==> config.mk <==
export PLATFORM = ihp-sg13g2
export DESIGN_NAME = avalon_mm_arbiter
export DESIGN_NICKNAME = d
export VERILOG_FILES = /design/src/rtl/avalon_mm_arbiter.sv
export SDC_FILE = /design/constraint.sdc
export NUM_CORES = 1
export LEC_CHECK = 0
export BUFFER_PORTS_ARGS = -buffer_cell sg13g2_buf_2
export CORE_ASPECT_RATIO = 1.1
export CORE_MARGIN = 20
export CORE_UTILIZATION = 55
export DETAILED_ROUTE_END_ITERATION = 10
export GPL_TIMING_DRIVEN = 0
export PLACE_DENSITY_LB_ADDON = 0.2
export SLEW_MARGIN = 20
export SYNTH_ARGS = -nofsm -noshare
export SYNTH_HDL_FRONTEND = slang
export SYNTH_SLANG_ARGS = --single-unit
export TNS_END_PERCENT = 20
==> constraint.sdc <==
create_clock -name clk -period 1.6 [get_ports clk]
set_input_delay 0.08 -clock clk [delete_from_list [all_inputs] [get_ports clk]]
set_output_delay 0.08 -clock clk [all_outputs]
set_load 0.1 [all_outputs]
==> src/rtl/avalon_mm_arbiter.sv <==
// avalon_mm_arbiter
// Two-requester round-robin arbiter in front of a single Avalon-MM register
// slave (8-bit address, 8-bit data). One transfer is in flight at a time.
// A stalled transfer is aborted after TIMEOUT wait cycles.
//
// Ports
//   clk, reset          clock; asynchronous active-high reset
//   rq_read/rq_write    per-requester strobes (bit i = requester i)
//   rq_address          packed addresses, requester i at [8i+7:8i]
//   rq_writedata        packed write data, same packing
//   rq_readdata         read data, valid while the matching rq_done bit is high
//   rq_done, rq_err     one-cycle completion / timeout-abort pulses
//   grant               one-hot owner of the current transfer, 0 when idle
//   m_*                 Avalon-MM master side
//   fsm_state           current FSM state (0 IDLE, 1 BUS, 2 RESP)
//
// Handshake: a requester raises its strobe with address/data and holds all
// of them stable until it sees its rq_done or rq_err bit high, then drops
// the strobe on that edge. On the slave side a transfer completes on the
// rising edge where m_read/m_write is high and m_waitrequest is low.
module avalon_mm_arbiter #(
  parameter int TIMEOUT = 15
) (
  input  logic        clk,
  input  logic        reset,
  input  logic [1:0]  rq_read,
  input  logic [1:0]  rq_write,
  input  logic [15:0] rq_address,
  input  logic [15:0] rq_writedata,
  output logic [7:0]  rq_readdata,
  output logic [1:0]  rq_done,
  output logic [1:0]  rq_err,
  output logic [1:0]  grant,
  output logic [7:0]  m_address,
  output logic        m_read,
  output logic        m_write,
  output logic [7:0]  m_writedata,
  input  logic [7:0]  m_readdata,
  input  logic        m_waitrequest,
  output logic [1:0]  fsm_state
);

  typedef enum logic [1:0] {
    IDLE = 2'd0,
    BUS  = 2'd1,
    RESP = 2'd2
  } state_t;

  // The abort fires on the edge that would bring the counter to TIMEOUT,
  // so the strobe is high for exactly TIMEOUT cycles.
  localparam logic [7:0] WAIT_LIMIT = 8'(TIMEOUT - 1);

  state_t     state;
  logic [7:0] wait_cnt;
  logic       last_grant;  // index of the most recently served requester
  logic       owner;       // index of the requester in flight
  logic [1:0] pending;
  logic       pick;
  logic [7:0] sel_address;
  logic [7:0] sel_writedata;

  assign fsm_state = state;
  assign pending   = rq_read | rq_write;

  // Round-robin pick: a lone requester wins; on contention the one not
  // served last wins.
  always_comb begin
    pick = 1'b0;
    if (pending[0] && pending[1]) pick = ~last_grant;
    else if (pending[1])          pick = 1'b1;
  end

  assign sel_address   = pick ? rq_address[15:8]   : rq_address[7:0];
  assign sel_writedata = pick ? rq_writedata[15:8] : rq_writedata[7:0];

  // m_read/m_write double as the latched operation: exactly one of them is
  // high for the whole BUS state, and read wins when both strobes are set.
  always_ff @(posedge clk or posedge reset) begin
    if (reset) begin
      state       <= IDLE;
      m_read      <= 1'b0;
      m_write     <= 1'b0;
      m_address   <= 8'h00;
      m_writedata <= 8'h00;
      rq_readdata <= 8'h00;
      rq_done     <= 2'b00;
      rq_err      <= 2'b00;
      grant       <= 2'b00;
      wait_cnt    <= 8'h00;
      last_grant  <= 1'b1;
      owner       <= 1'b0;
    end else begin
      case (state)
        IDLE: begin
          if (|pending) begin
            owner       <= pick;
            grant       <= pick ? 2'b10 : 2'b01;
            m_address   <= sel_address;
            m_writedata <= sel_writedata;
            m_read      <= rq_read[pick];
            m_write     <= ~rq_read[pick];
            state       <= BUS;
          end
        end
        BUS: begin
          if (!m_waitrequest) begin
            if (m_read) rq_readdata <= m_readdata;
            rq_done[owner] <= 1'b1;
            m_read         <= 1'b0;
            m_write        <= 1'b0;
            state          <= RESP;
          end else if (wait_cnt == WAIT_LIMIT) begin
            rq_err[owner] <= 1'b1;
            rq_readdata   <= 8'h00;
            m_read        <= 1'b0;
            m_write       <= 1'b0;
            state         <= RESP;
          end else begin
            wait_cnt <= wait_cnt + 8'd1;
          end
        end
        RESP: begin
          rq_done    <= 2'b00;
          rq_err     <= 2'b00;
          grant      <= 2'b00;
          wait_cnt   <= 8'h00;
          last_grant <= owner;
          state      <= IDLE;
        end
        default: state <= IDLE;
      endcase
    end
  end

endmodule
### Word level (Yosys, flattened, before mapping)

Cells that the tools add are included.

| storage, ports and cells | value |
|---|---|
| register bits | 44 |
| bits of input ports | 47 |
| output and inout bits | 34 |
| logic and storage cells | 79 |

| cells by class | value |
|---|---|
| add/subtract/negate cells | 1 |
| magnitude comparators | 3 |
| equal/unequal tests | 10 |
| multiplexer cells | 32 |
| bitwise logic cells | 5 |
| reductions and logical operators | 16 |

Operator list:

| operator | number |
|---|---|
| 8-bit two-way mux | 7 |
| 2-bit two-way mux | 8 |
| 2-bit one-hot mux with 2 select lines | 4 |
| 8-bit one-hot mux with 2 select lines | 1 |
| 3-bit AND reduction | 4 |
| 2-bit != test, second input constant | 5 |
| 1-bit two-way mux | 9 |
| 8-bit by 1-bit adder with 8-bit output, second input constant | 1 |
| 8-bit by 4-bit == test with 1-bit output, second input constant | 1 |
| 2-bit AND reduction | 4 |
| 2-bit nonzero test | 4 |
| 2-bit bitwise OR | 3 |
| 1-bit by 2-bit < comparator with 1-bit output, second input constant | 2 |
| 1-bit one-hot mux with 2 select lines | 2 |
| 3-bit != test, second input constant | 1 |
| 2-bit by 1-bit == test with 1-bit output, second input constant | 1 |
| 2-bit == test, second input constant | 1 |
| 1-bit logical AND | 2 |
| 2-bit zero test | 1 |
| 2-bit by 1-bit != test with 1-bit output, second input constant | 1 |
| 1-bit NOT | 2 |
| 2-bit OR reduction | 1 |
| 1-bit demux with 1-bit select | 1 |
| 1-bit greater-or-equal comparator, second input constant | 1 |

### Longest topological paths before layout

Gate-level depths: netlist of run 1.

| depth | value |
|---|---|
| word-level depth | 8 |
| gate-level depth with buffers | 7 |
| depth with buffers taken out | 5 |

### Least setup slack after synthesis of run 1

No wires, ideal clock.

| timing path | value |
|---|---|
| path type | register -> register |
| from | reg state[1] (netlist: fsm_state[1]) |
| to | reg grant[0] |
| setup time | 0.121 ns |
| data arrival time | 1.151 ns |
| required time | 1.479 ns |
| setup slack | 0.328 ns |
| cell stages (with the launch flop) | 7 |
| path buffers | 3 |
| cells stage by stage | dfrbpq_1 > buf_4 > nor2_1 > and3_1 > buf_2 > buf_2 > a21o_1 |

| on the way | value |
|---|---|
| word-level cells in the longest chain between the ends | 3 |
| elaborated cells on any way between the ends | 6 |

Ends and longest elaborated chain:

| what | RTL line | text |
|---|---|---|
| start, declared | 53 | `state_t state;` |
| start signal, assigned | 80 | `state <= IDLE;` |
| start signal, assigned | 102 | `state <= BUS;` |
| start signal, assigned | 111 | `state <= RESP;` |
| 2-bit == test or 2-bit zero test (tied branches) | 93 | `case (state)` |
| 2-bit nonzero test (no source line) or 2-bit != test (tied branches) | -- |  |
| 2-bit AND reduction (no source line) | -- |  |
| end signal, assigned | 97 | `grant <= pick ? 2'b10 : 2'b01;` |
| end, declared | 33 | `output logic [1:0] grant,` |

Several ways; a longest one is shown, not always the timed one.
A chain may end at the register's enable or synchronous reset.

### Worst setup path in the final report of run 1

| timing path | value |
|---|---|
| from | reg state[0] (netlist: fsm_state[0]) |
| to | reg m_address[4] |

| on the way | value |
|---|---|
| word-level cells in the longest chain between the ends | 2 |

Ends and longest elaborated chain:

| what | RTL line | text |
|---|---|---|
| 2-bit zero test | 93 |  |
| 2-bit AND reduction (no source line) | -- |  |
| end signal, assigned | 98 | `m_address <= sel_address;` |
| end, declared | 34 | `output logic [7:0] m_address,` |

No other way between the ends.

==> results.ini, run 1 <==
[outcome]
status = finished, final reports clean

[finish]
finalNonFillerCells = 349
syn_to_final_growth_pct = 32.1
finalNetCount = 394
layout-drive-gt1-share_pct = 28.7
most-common-layout-cells = buf_2, dfrbpq_1, nand2_1
diodes = 0
layout_commonest_cell = buf_2

[worst_setup_path]
crit_required_ns = 1.71
crit_fanout = 8
r2r_end = m_address[4]
crit_chain = or2_1 > a221oi_1 > buf_2 > buf_1 > buf_2 > buf_1 > a22oi_1 > nand2_1
rrSetupSlack_ns = 0.19
worst_setup_path_end_kind = register
critPathArrivalTime_ns = 1.51
reg2reg_from = fsm_state[0]
slowest_stage = dfrbpq_1
r2r_cells = 8
slowest_delay_ns = 0.23
worst_setup_path_start_kind = register
critPathKind = reg2reg

[floorplanning]
fp-row-count = 22
initial_utilization_pct = 58.1
fp.dieW_um = 120
core_sq_um = 6590
taps = 0
dieArea_sq_um = 15200
die_h_um = 127
io_pins = 81

[route]
wl_metal4_um = 190
post-route-drc-count = 0
metal3_length_mm = 3.99
num_vias = 2007
drtIter0Drc = 99
wl_per_cell_um = 25.0
first_pass_iters = 4
antenna_left = 0
metal2Wirelength_mm = 4.51
via_per_inst = 5.75
wl_mm = 8.73

[timing]
clock_skew_ns = 0.00271
rsz0062_at_grt = no
finalMaxSlewViolations = 0
post-route-period-util_pct = 88.0
slew_headroom_pct = 90.3
setup_viol = 0
drv_fanout = 0
hold_viol = 0
fin_setup_tns_ns = 0
timing.final.ws_setup_ns = 0.192
tightestPinTransition_ns = 0.244
min_period_ns = 1.41
max_freq_mhz = 710

[global_route]
grt_pass1_vias = 2087
grtUsagemetal4_pct = 0
grt_busiest_layer = Metal2
grt_first_pass_wirelength_mm = 13.3
grt_start_max_net_pins = 9
grt_util_all_layers_pct = 8.02
globalRoute.totalOverflow = 0
metal3_usage_pct = 13.0
antenna_found_initial = 0
metal2_usage_pct = 20.0

[pwr]
vdd_drop_max_uv = 14800
power.leakage_nw = 132
powerDensity_nw_per_um2 = 1040

[synthesis]
synthCells = 224
synth.area.top_cells = dfrbpq_1, nand2_1, a21o_1
synth_area_leader_cell = dfrbpq_1
netlist.area_leader.share_pct = 56.3
ys_types = 30
ys_seq_area_share_pct = 56.3
ys_seq_elements = 44
synth_fp_nets = 271
ys_warn_count = 1
avgSynthCellArea_sq_um = 17.1
synthFlopType = dfrbpq_1
syn_area_sq_um = 3830

[place]
port_buffers = 80
post-dp-hpwl_mm = 6.57
globalplace.congestion = 0.562
dp.cells = 323
place_ws_ns = 0.250

[clocking]
cts_setup_buffers = 0
h-tree-depth = 3
cts.root.buffer_cell = buf_4
clock_latency_ns = 0.22
cts_tree = built
path_clk_slew_ns = 0.05
clockBufferDepth = 2
cts_resized = 0
numCtsBuffers = 9
hold_buffers = 12
numClockSinks = 44

[worst_hold_path]
min_to = m_address[2]
min_path_cells = 3
hold_class = in2reg
worstHoldStart = rq_address[2]

[job]
cap_violations = 0

[per-stage QoR]
stage	utilization (%)	hold WS, ns	area (sq um)	power [mW]
after floorplan	-	0.174	3830	4.21
after global placement	69.1	0.238	4550	4.71
after detailed placement	71.2	0.240	4690	4.81
after CTS	76.5	0.000705	5040	5.28
after global routing	76.7	0.00102	5050	5.49
final	76.7	0.0167	5050	5.27
[state kept, by name, indices dropped and copies added (netlist names)]
signal and cells:
m_address 8, m_read 1, m_write 1, rq_err 2, wait_cnt 8, fsm_state 2
m_writedata 8, rq_readdata 8, owner 1, rq_done 2, grant 2, last_grant 1
[power by group]
part / switching, mW / total (mW) / internal, mW
Combinational: 1.89 / 2.54 / 0.643
Clock: 0.242 / 0.456 / 0.214
Sequential: 0.186 / 2.28 / 2.09
[how the worst max path moves through the flow]
stage / start / to / slack (ns) / cells after the start
5_1_grt: fsm_state[0] / m_address[5] / 0.1 / 8
2_1_floorplan: fsm_state[1] / grant[0] / 0.33 / 6
3_3_place_gp: reset / rq_readdata[2] / 0.21 / 2
4_1_cts: fsm_state[0] / m_address[5] / 0.23 / 8
6_report: fsm_state[0] / m_address[4] / 0.19 / 8
3_5_place_dp: fsm_state[0] / m_address[1] / 0.25 / 8
[worst max-delay path: cells and delay by family (launching register included)]
family / cells / cell delay [ns]
AOI/OAI and AO/OA: 2 / 0.22
DFF: 1 / 0.23
and+or+nand+nor: 2 / 0.21
buffers and inverters: 4 / 0.62
[cell families after synthesis]
logic type | synth area share [%]
DFF | 56.3
buffers and inverters | 4.46
and+or+nand+nor | 21.3
xor gates and xnor gates | 0.759
AOI/OAI and AO/OA | 16.2
muxes | 0.948
[Yosys cell counts (2+ instances only)]
library cell and count:
a21o_1 14, a21oi_1 11, a22oi_1 16, and2_1 2, buf_1 4, buf_2 5, buf_4 2, dfrbpq_1 44
inv_1 11, mux2_1 2, nand2_1 39, nand2b_1 12, nand3_1 14, nand4_1 3, nor2_1 8, nor3_1 5
o21ai_1 17, or2_1 2, xnor2_1 2
[metal layers]
| metal | vias to the layer above | part of all wire [%] |
|---|---|---|
| Metal5 | - | 0.36 |
| Metal4 | 3 | 2.2 |
| Metal1 | 1065 | - |
| Metal2 | 890 | 52 |
| Metal3 | 49 | 46 |
[area by class of cell]
class | count | area [sq um]
buffer | 11 | 103
fill | 283 | 1530
sequential | 44 | 2160
clock inverter | 4 | 21.8
timing repair buffer | 112 | 1080
multi-input combinational | 157 | 1500
clock buffer | 9 | 131
inverter | 12 | 67.1
Power figures use the tool's default switching activity.
==> run 2: changes to the inputs <==
- CORE_UTILIZATION: 55 -> 35
==> results.ini, run 2 (synthesis results as in run 1) <==
[finish]
most-common-layout-cells = buf_2, dfrbpq_1, nand2_1  ; unchanged
final_area_sq_um = 5100  ; was 5050 sq um
diodes = 0  ; unchanged
layout_commonest_cell = buf_2  ; unchanged
layout-drive-gt1-share_pct = 28.4  ; was 28.7%
finalNonFillerCells = 352  ; was 349
fillCellCount = 642  ; was 283
syn_to_final_growth_pct = 33.4  ; was 32.1%
finalNetCount = 397  ; was 394

[place]
globalplace.congestion = 0.569  ; was 0.562
port_buffers = 80  ; unchanged
post-dp-hpwl_mm = 7.09  ; was 6.57 mm
dp.cells = 323  ; unchanged
dpl_cell_area_sq_um = 4690  ; unchanged
place_ws_ns = 0.195  ; was 0.250 ns

[timing]
clock_skew_ns = 0.00494  ; was 0.00271 ns
post-route-period-util_pct = 86.9  ; was 88.0%
min_period_ns = 1.39  ; was 1.41 ns
max_freq_mhz = 719  ; was 710 MHz
tightestPinTransition_ns = 0.243  ; was 0.244 ns
fin_setup_tns_ns = 0  ; unchanged
setup_viol = 0  ; unchanged
hold_viol = 0  ; unchanged
finalMaxSlewViolations = 0  ; unchanged
slew_headroom_pct = 90.3  ; about the same
rsz0062_at_grt = no  ; unchanged
drv_fanout = 0  ; unchanged
timing.final.ws_setup_ns = 0.209  ; was 0.192 ns

[route]
first_pass_iters = 4  ; unchanged
antenna_left = 0  ; unchanged
wl_per_cell_um = 26.0  ; was 25.0 um
num_vias = 1946  ; was 2,007
wl_mm = 9.16  ; was 8.73 mm
via_per_inst = 5.53  ; was 5.75
drtIter0Drc = 55  ; was 99
post-route-drc-count = 0  ; unchanged

[global_route]
grt_pass1_vias = 2081  ; was 2,087
grt_util_all_layers_pct = 6.21  ; was 8.02%
grt_start_max_net_pins = 9  ; unchanged
grt_first_pass_wirelength_mm = 14.1  ; was 13.3 mm
grtUsagemetal4_pct = 0  ; unchanged
metal3_usage_pct = 9.95  ; was 13.0%
antenna_found_initial = 0  ; unchanged
metal2_usage_pct = 15.7  ; was 20.0%
grt_busiest_layer = Metal2  ; unchanged
globalRoute.totalOverflow = 0  ; unchanged

[clocking]
clock_latency_ns = 0.23  ; was 0.22 ns
numCtsBuffers = 9  ; unchanged
cts.root.buffer_cell = buf_4  ; unchanged
cts_resized = 0  ; unchanged
numClockSinks = 44  ; unchanged
path_clk_slew_ns = 0.05  ; about the same
clockBufferDepth = 2  ; unchanged
cts_tree = built  ; unchanged
h-tree-depth = 3  ; unchanged

[floorplanning]
io_pins = 81  ; unchanged
taps = 0  ; unchanged
fp.dieW_um = 140  ; was 120 um
dieArea_sq_um = 20900  ; was 15,200 sq um
fp-row-count = 28  ; was 22
core_sq_um = 10500  ; was 6590 sq um
die_h_um = 150  ; was 127 um
initial_utilization_pct = 36.4  ; was 58.1%

[worst_setup_path]
worst_setup_path_start_kind = register  ; unchanged
crit_fanout = 8  ; unchanged
slowest_delay_ns = 0.23  ; about the same
crit_required_ns = 1.72  ; was 1.71 ns
worst_setup_path_end_kind = register  ; unchanged
critPathArrivalTime_ns = 1.51  ; about the same
crit_chain = or2_1 > a221oi_1 > buf_2 > buf_1 > buf_2 > buf_1 > a22oi_1 > nand2_1  ; unchanged
critPathKind = reg2reg  ; unchanged
slowest_stage = dfrbpq_1  ; unchanged

[pwr]
powerDensity_nw_per_um2 = 1030  ; was 1040 nW/um^2
vdd_drop_max_uv = 9050  ; was 14,800 uV
power.leakage_nw = 364  ; was 132 nW

[job]
cap_violations = 0  ; unchanged

[outcome]
status = finished, final reports clean  ; unchanged

[worst_hold_path]
hold_class = in2reg  ; unchanged

[run 2: cell types whose count changed in the layout (fill, tap and decap cells not counted)]
cell,delta
dlygate4sd3_1,+3
[run 2: layer usage]
layer   vias to the layer above  routed length [um]  part of all wire, %
Metal5                        -                   0                    0
Metal3                       14                4220                   46
Metal1                     1067                   -                    -
Metal4                        0                  62                 0.68
Metal2                      865                4880                   53
[run 2: what timing repair did]
action,4_1_cts,5_1_grt
hold buffers,15,1
endpoints found under the hold margin,15,1
setup buffers,0,0
endpoints found under the setup margin,0,0
[run 2: worst paths after layout]
check                                      start             end  slack, ns  cells past startpoint
worst max-delay path                fsm_state[0]    m_address[0]       0.21                      8
worst min-delay path            rq_writedata[13]  m_writedata[5]       0.05                      3
worst max register to register      fsm_state[0]    m_address[0]       0.21                      8
worst min register to register         rq_err[0]       rq_err[0]       0.30                      2
max in group asynchronous                  reset      last_grant       0.93                      4
min in group asynchronous                  reset     wait_cnt[7]       0.11                      2
[run 2: layout make-up]
class | count | area, sq um | area share (%)
inverters | 12 | 67.1 | 1.32
clock buffers | 9 | 131 | 2.56
clock inverters | 4 | 21.8 | 0.427
multi-input cells | 157 | 1500 | 29.4
flip-flops and latches | 44 | 2160 | 42.2
repair buffers | 115 | 1120 | 22.0
plain buffers | 11 | 103 | 2.03
[run 2: stage by stage]
stage	power (mW)	hold WS, ns	util [%]
after detailed placement	4.84	0.241	44.6
after floorplan	4.21	0.174	-
after CTS	5.33	0.00198	48.4
after global routing	5.54	0.0268	48.5
final	5.28	0.0464	48.5
after global placement	4.74	0.239	43.3
[run 2: power by group]
group | internal [mW] | total (mW) | switching (mW)
logic | 0.647 | 2.53 | 1.88
registers | 2.09 | 2.28 | 0.185
clock network | 0.214 | 0.467 | 0.253
total | 2.96 | 5.28 | 2.32
[run 2: worst max-delay path, delay by kind of cell (launching register included)]
kind,cells,cell delay (ns)
simple gates,2,0.22
buf+inv,4,0.62
flops,1,0.23
compound gates,2,0.21
==> run 3: changes to the inputs <==
- MAX_ROUTING_LAYER: unset -> Metal4
==> results.ini, run 3 (synthesis results as in run 1) <==
[outcome]
status = finished, final reports clean  ; unchanged

[worst_setup_path]
crit_required_ns = 1.72  ; about the same
crit_fanout = 8  ; unchanged
worst_setup_path_end_kind = register  ; unchanged
worst_setup_path_start_kind = register  ; unchanged
r2r_cells = 8  ; unchanged
critPathArrivalTime_ns = 1.51  ; about the same
critPathKind = reg2reg  ; unchanged

[route]
via_per_inst = 5.45  ; was 5.53
post-route-drc-count = 0  ; unchanged
drtIter0Drc = 61  ; was 55
wl_per_cell_um = 26.0  ; about the same
first_pass_iters = 4  ; unchanged
wl_mm = 9.15  ; was 9.16 mm
num_vias = 1918  ; was 1,946
antenna_left = 0  ; unchanged

[finish]
layout-drive-gt1-share_pct = 28.4  ; unchanged
finalNonFillerCells = 352  ; unchanged
most-common-layout-cells = buf_2, dfrbpq_1, nand2_1  ; unchanged
finalNetCount = 397  ; unchanged
diodes = 0  ; unchanged
layout_commonest_cell = buf_2  ; unchanged
syn_to_final_growth_pct = 33.4  ; unchanged

[global_route]
antenna_found_initial = 0  ; unchanged
grt_start_max_net_pins = 9  ; unchanged
grt_first_pass_wirelength_mm = 14.1  ; about the same
grt_pass1_vias = 2087  ; was 2,081
globalRoute.totalOverflow = 0  ; unchanged
grt_util_all_layers_pct = 8.70  ; was 6.21%

[clocking]
cts_resized = 0  ; unchanged
clockBufferDepth = 2  ; unchanged
cts_tree = built  ; unchanged
path_clk_slew_ns = 0.05  ; about the same
numCtsBuffers = 9  ; unchanged
h-tree-depth = 3  ; unchanged
cts.root.buffer_cell = buf_4  ; unchanged
clock_latency_ns = 0.24  ; was 0.23 ns
numClockSinks = 44  ; unchanged

[pwr]
vdd_drop_max_uv = 9020  ; was 9050 uV
combPwrFrac_pct = 48.0  ; about the same
internal-power_mw = 2.96  ; about the same
clockPowerShare_pct = 8.8  ; about the same
p_seq_share_pct = 43.2  ; about the same
power.total_mw = 5.27  ; was 5.28 mW
p_switching_mw = 2.32  ; about the same
powerDensity_nw_per_um2 = 1030  ; about the same
power.leakage_nw = 364  ; unchanged
switching_share_pct = 44.0  ; about the same

[floorplanning]
die_h_um = 150  ; unchanged
io_pins = 81  ; unchanged
dieArea_sq_um = 20900  ; unchanged
initial_utilization_pct = 36.4  ; unchanged
fp.dieW_um = 140  ; unchanged
core_sq_um = 10500  ; unchanged
fp-row-count = 28  ; unchanged
taps = 0  ; unchanged

[timing]
post-route-period-util_pct = 87.1  ; was 86.9%
slew_headroom_pct = 90.7  ; was 90.3%
clock_skew_ns = 0.00515  ; was 0.00494 ns
min_period_ns = 1.39  ; about the same
fin_setup_tns_ns = 0  ; unchanged
rsz0062_at_grt = no  ; unchanged
finalMaxSlewViolations = 0  ; unchanged
hold-worst-slack_ns = 0.0466  ; was 0.0464 ns
tightestPinTransition_ns = 0.233  ; was 0.243 ns
drv_fanout = 0  ; unchanged
max_freq_mhz = 717  ; was 719 MHz
hold_viol = 0  ; unchanged
setup_viol = 0  ; unchanged

[place]
globalplace.congestion = 0.710  ; was 0.569
port_buffers = 80  ; unchanged
post-dp-hpwl_mm = 7.09  ; unchanged
dp.cells = 323  ; unchanged

[worst_hold_path]
hold_class = in2reg  ; unchanged
min_path_cells = 3  ; unchanged

[job]
cap_violations = 0  ; unchanged

-- run 3: cell type report --
type | instances | area, sq um
fill | 642 | 5410
timing repair buffer | 115 | 1120
buffer | 11 | 103
clock buffer | 9 | 131
multi-input combinational | 157 | 1500
sequential | 44 | 2160
clock inverter | 4 | 21.8
inverter | 12 | 67.1
-- run 3: critical path: stages, from the launching register on --
cell      delay (ns)
dfrbpq_1        0.23
or2_1           0.16
a221oi_1        0.10
buf_2           0.11
buf_1           0.18
buf_2           0.15
buf_1           0.18
a22oi_1         0.11
nand2_1         0.05
-- run 3: power groups by stage --
| stage | registers, mW | clock network [mW] | logic (mW) |
|---|---|---|---|
| 6_report | 2.28 | 0.466 | 2.53 |
| 5_1_grt | 2.32 | 0.526 | 2.70 |
| 4_1_cts | 2.29 | 0.486 | 2.56 |
| 3_5_place_dp | 2.30 | 0 | 2.54 |
| 3_3_place_gp | 2.31 | 0 | 2.44 |
| 2_1_floorplan | 3.53 | 0 | 0.679 |
-- run 3: worst paths after layout --
path / from / end / slack [ns]
max: fsm_state[0] / m_address[0] / 0.21
max reg2reg: fsm_state[0] / m_address[0] / 0.21
min in group asynchronous: reset / wait_cnt[7] / 0.11
min: rq_writedata[13] / m_writedata[5] / 0.05
min reg2reg: rq_err[0] / rq_err[0] / 0.30
max in group asynchronous: reset / last_grant / 0.94
-- run 3: metrics by stage --
stage,instance area (sq um),setup WS (ns),util (%)
final,5100,0.206,48.5
after global placement,4550,0.152,43.3
after CTS,5090,0.180,48.4
after global routing,5100,0.0445,48.5
after detailed placement,4690,0.195,44.6
after floorplan,3830,0.328,-
-- run 3: routing by layer --
layer	track usage, %	up-vias	wire [um]
Metal5	-	-	0
Metal4	0	0	39
Metal3	9.91	8	4210
Metal2	15.7	844	4900
Metal1	-	1066	-
-- run 3: what timing repair did --
item                                    4_1_cts  5_1_grt
hold buffers                                 15        1
endpoints found under the hold margin        15        1
setup buffers                                 0        0
endpoints found under the setup margin        0        0
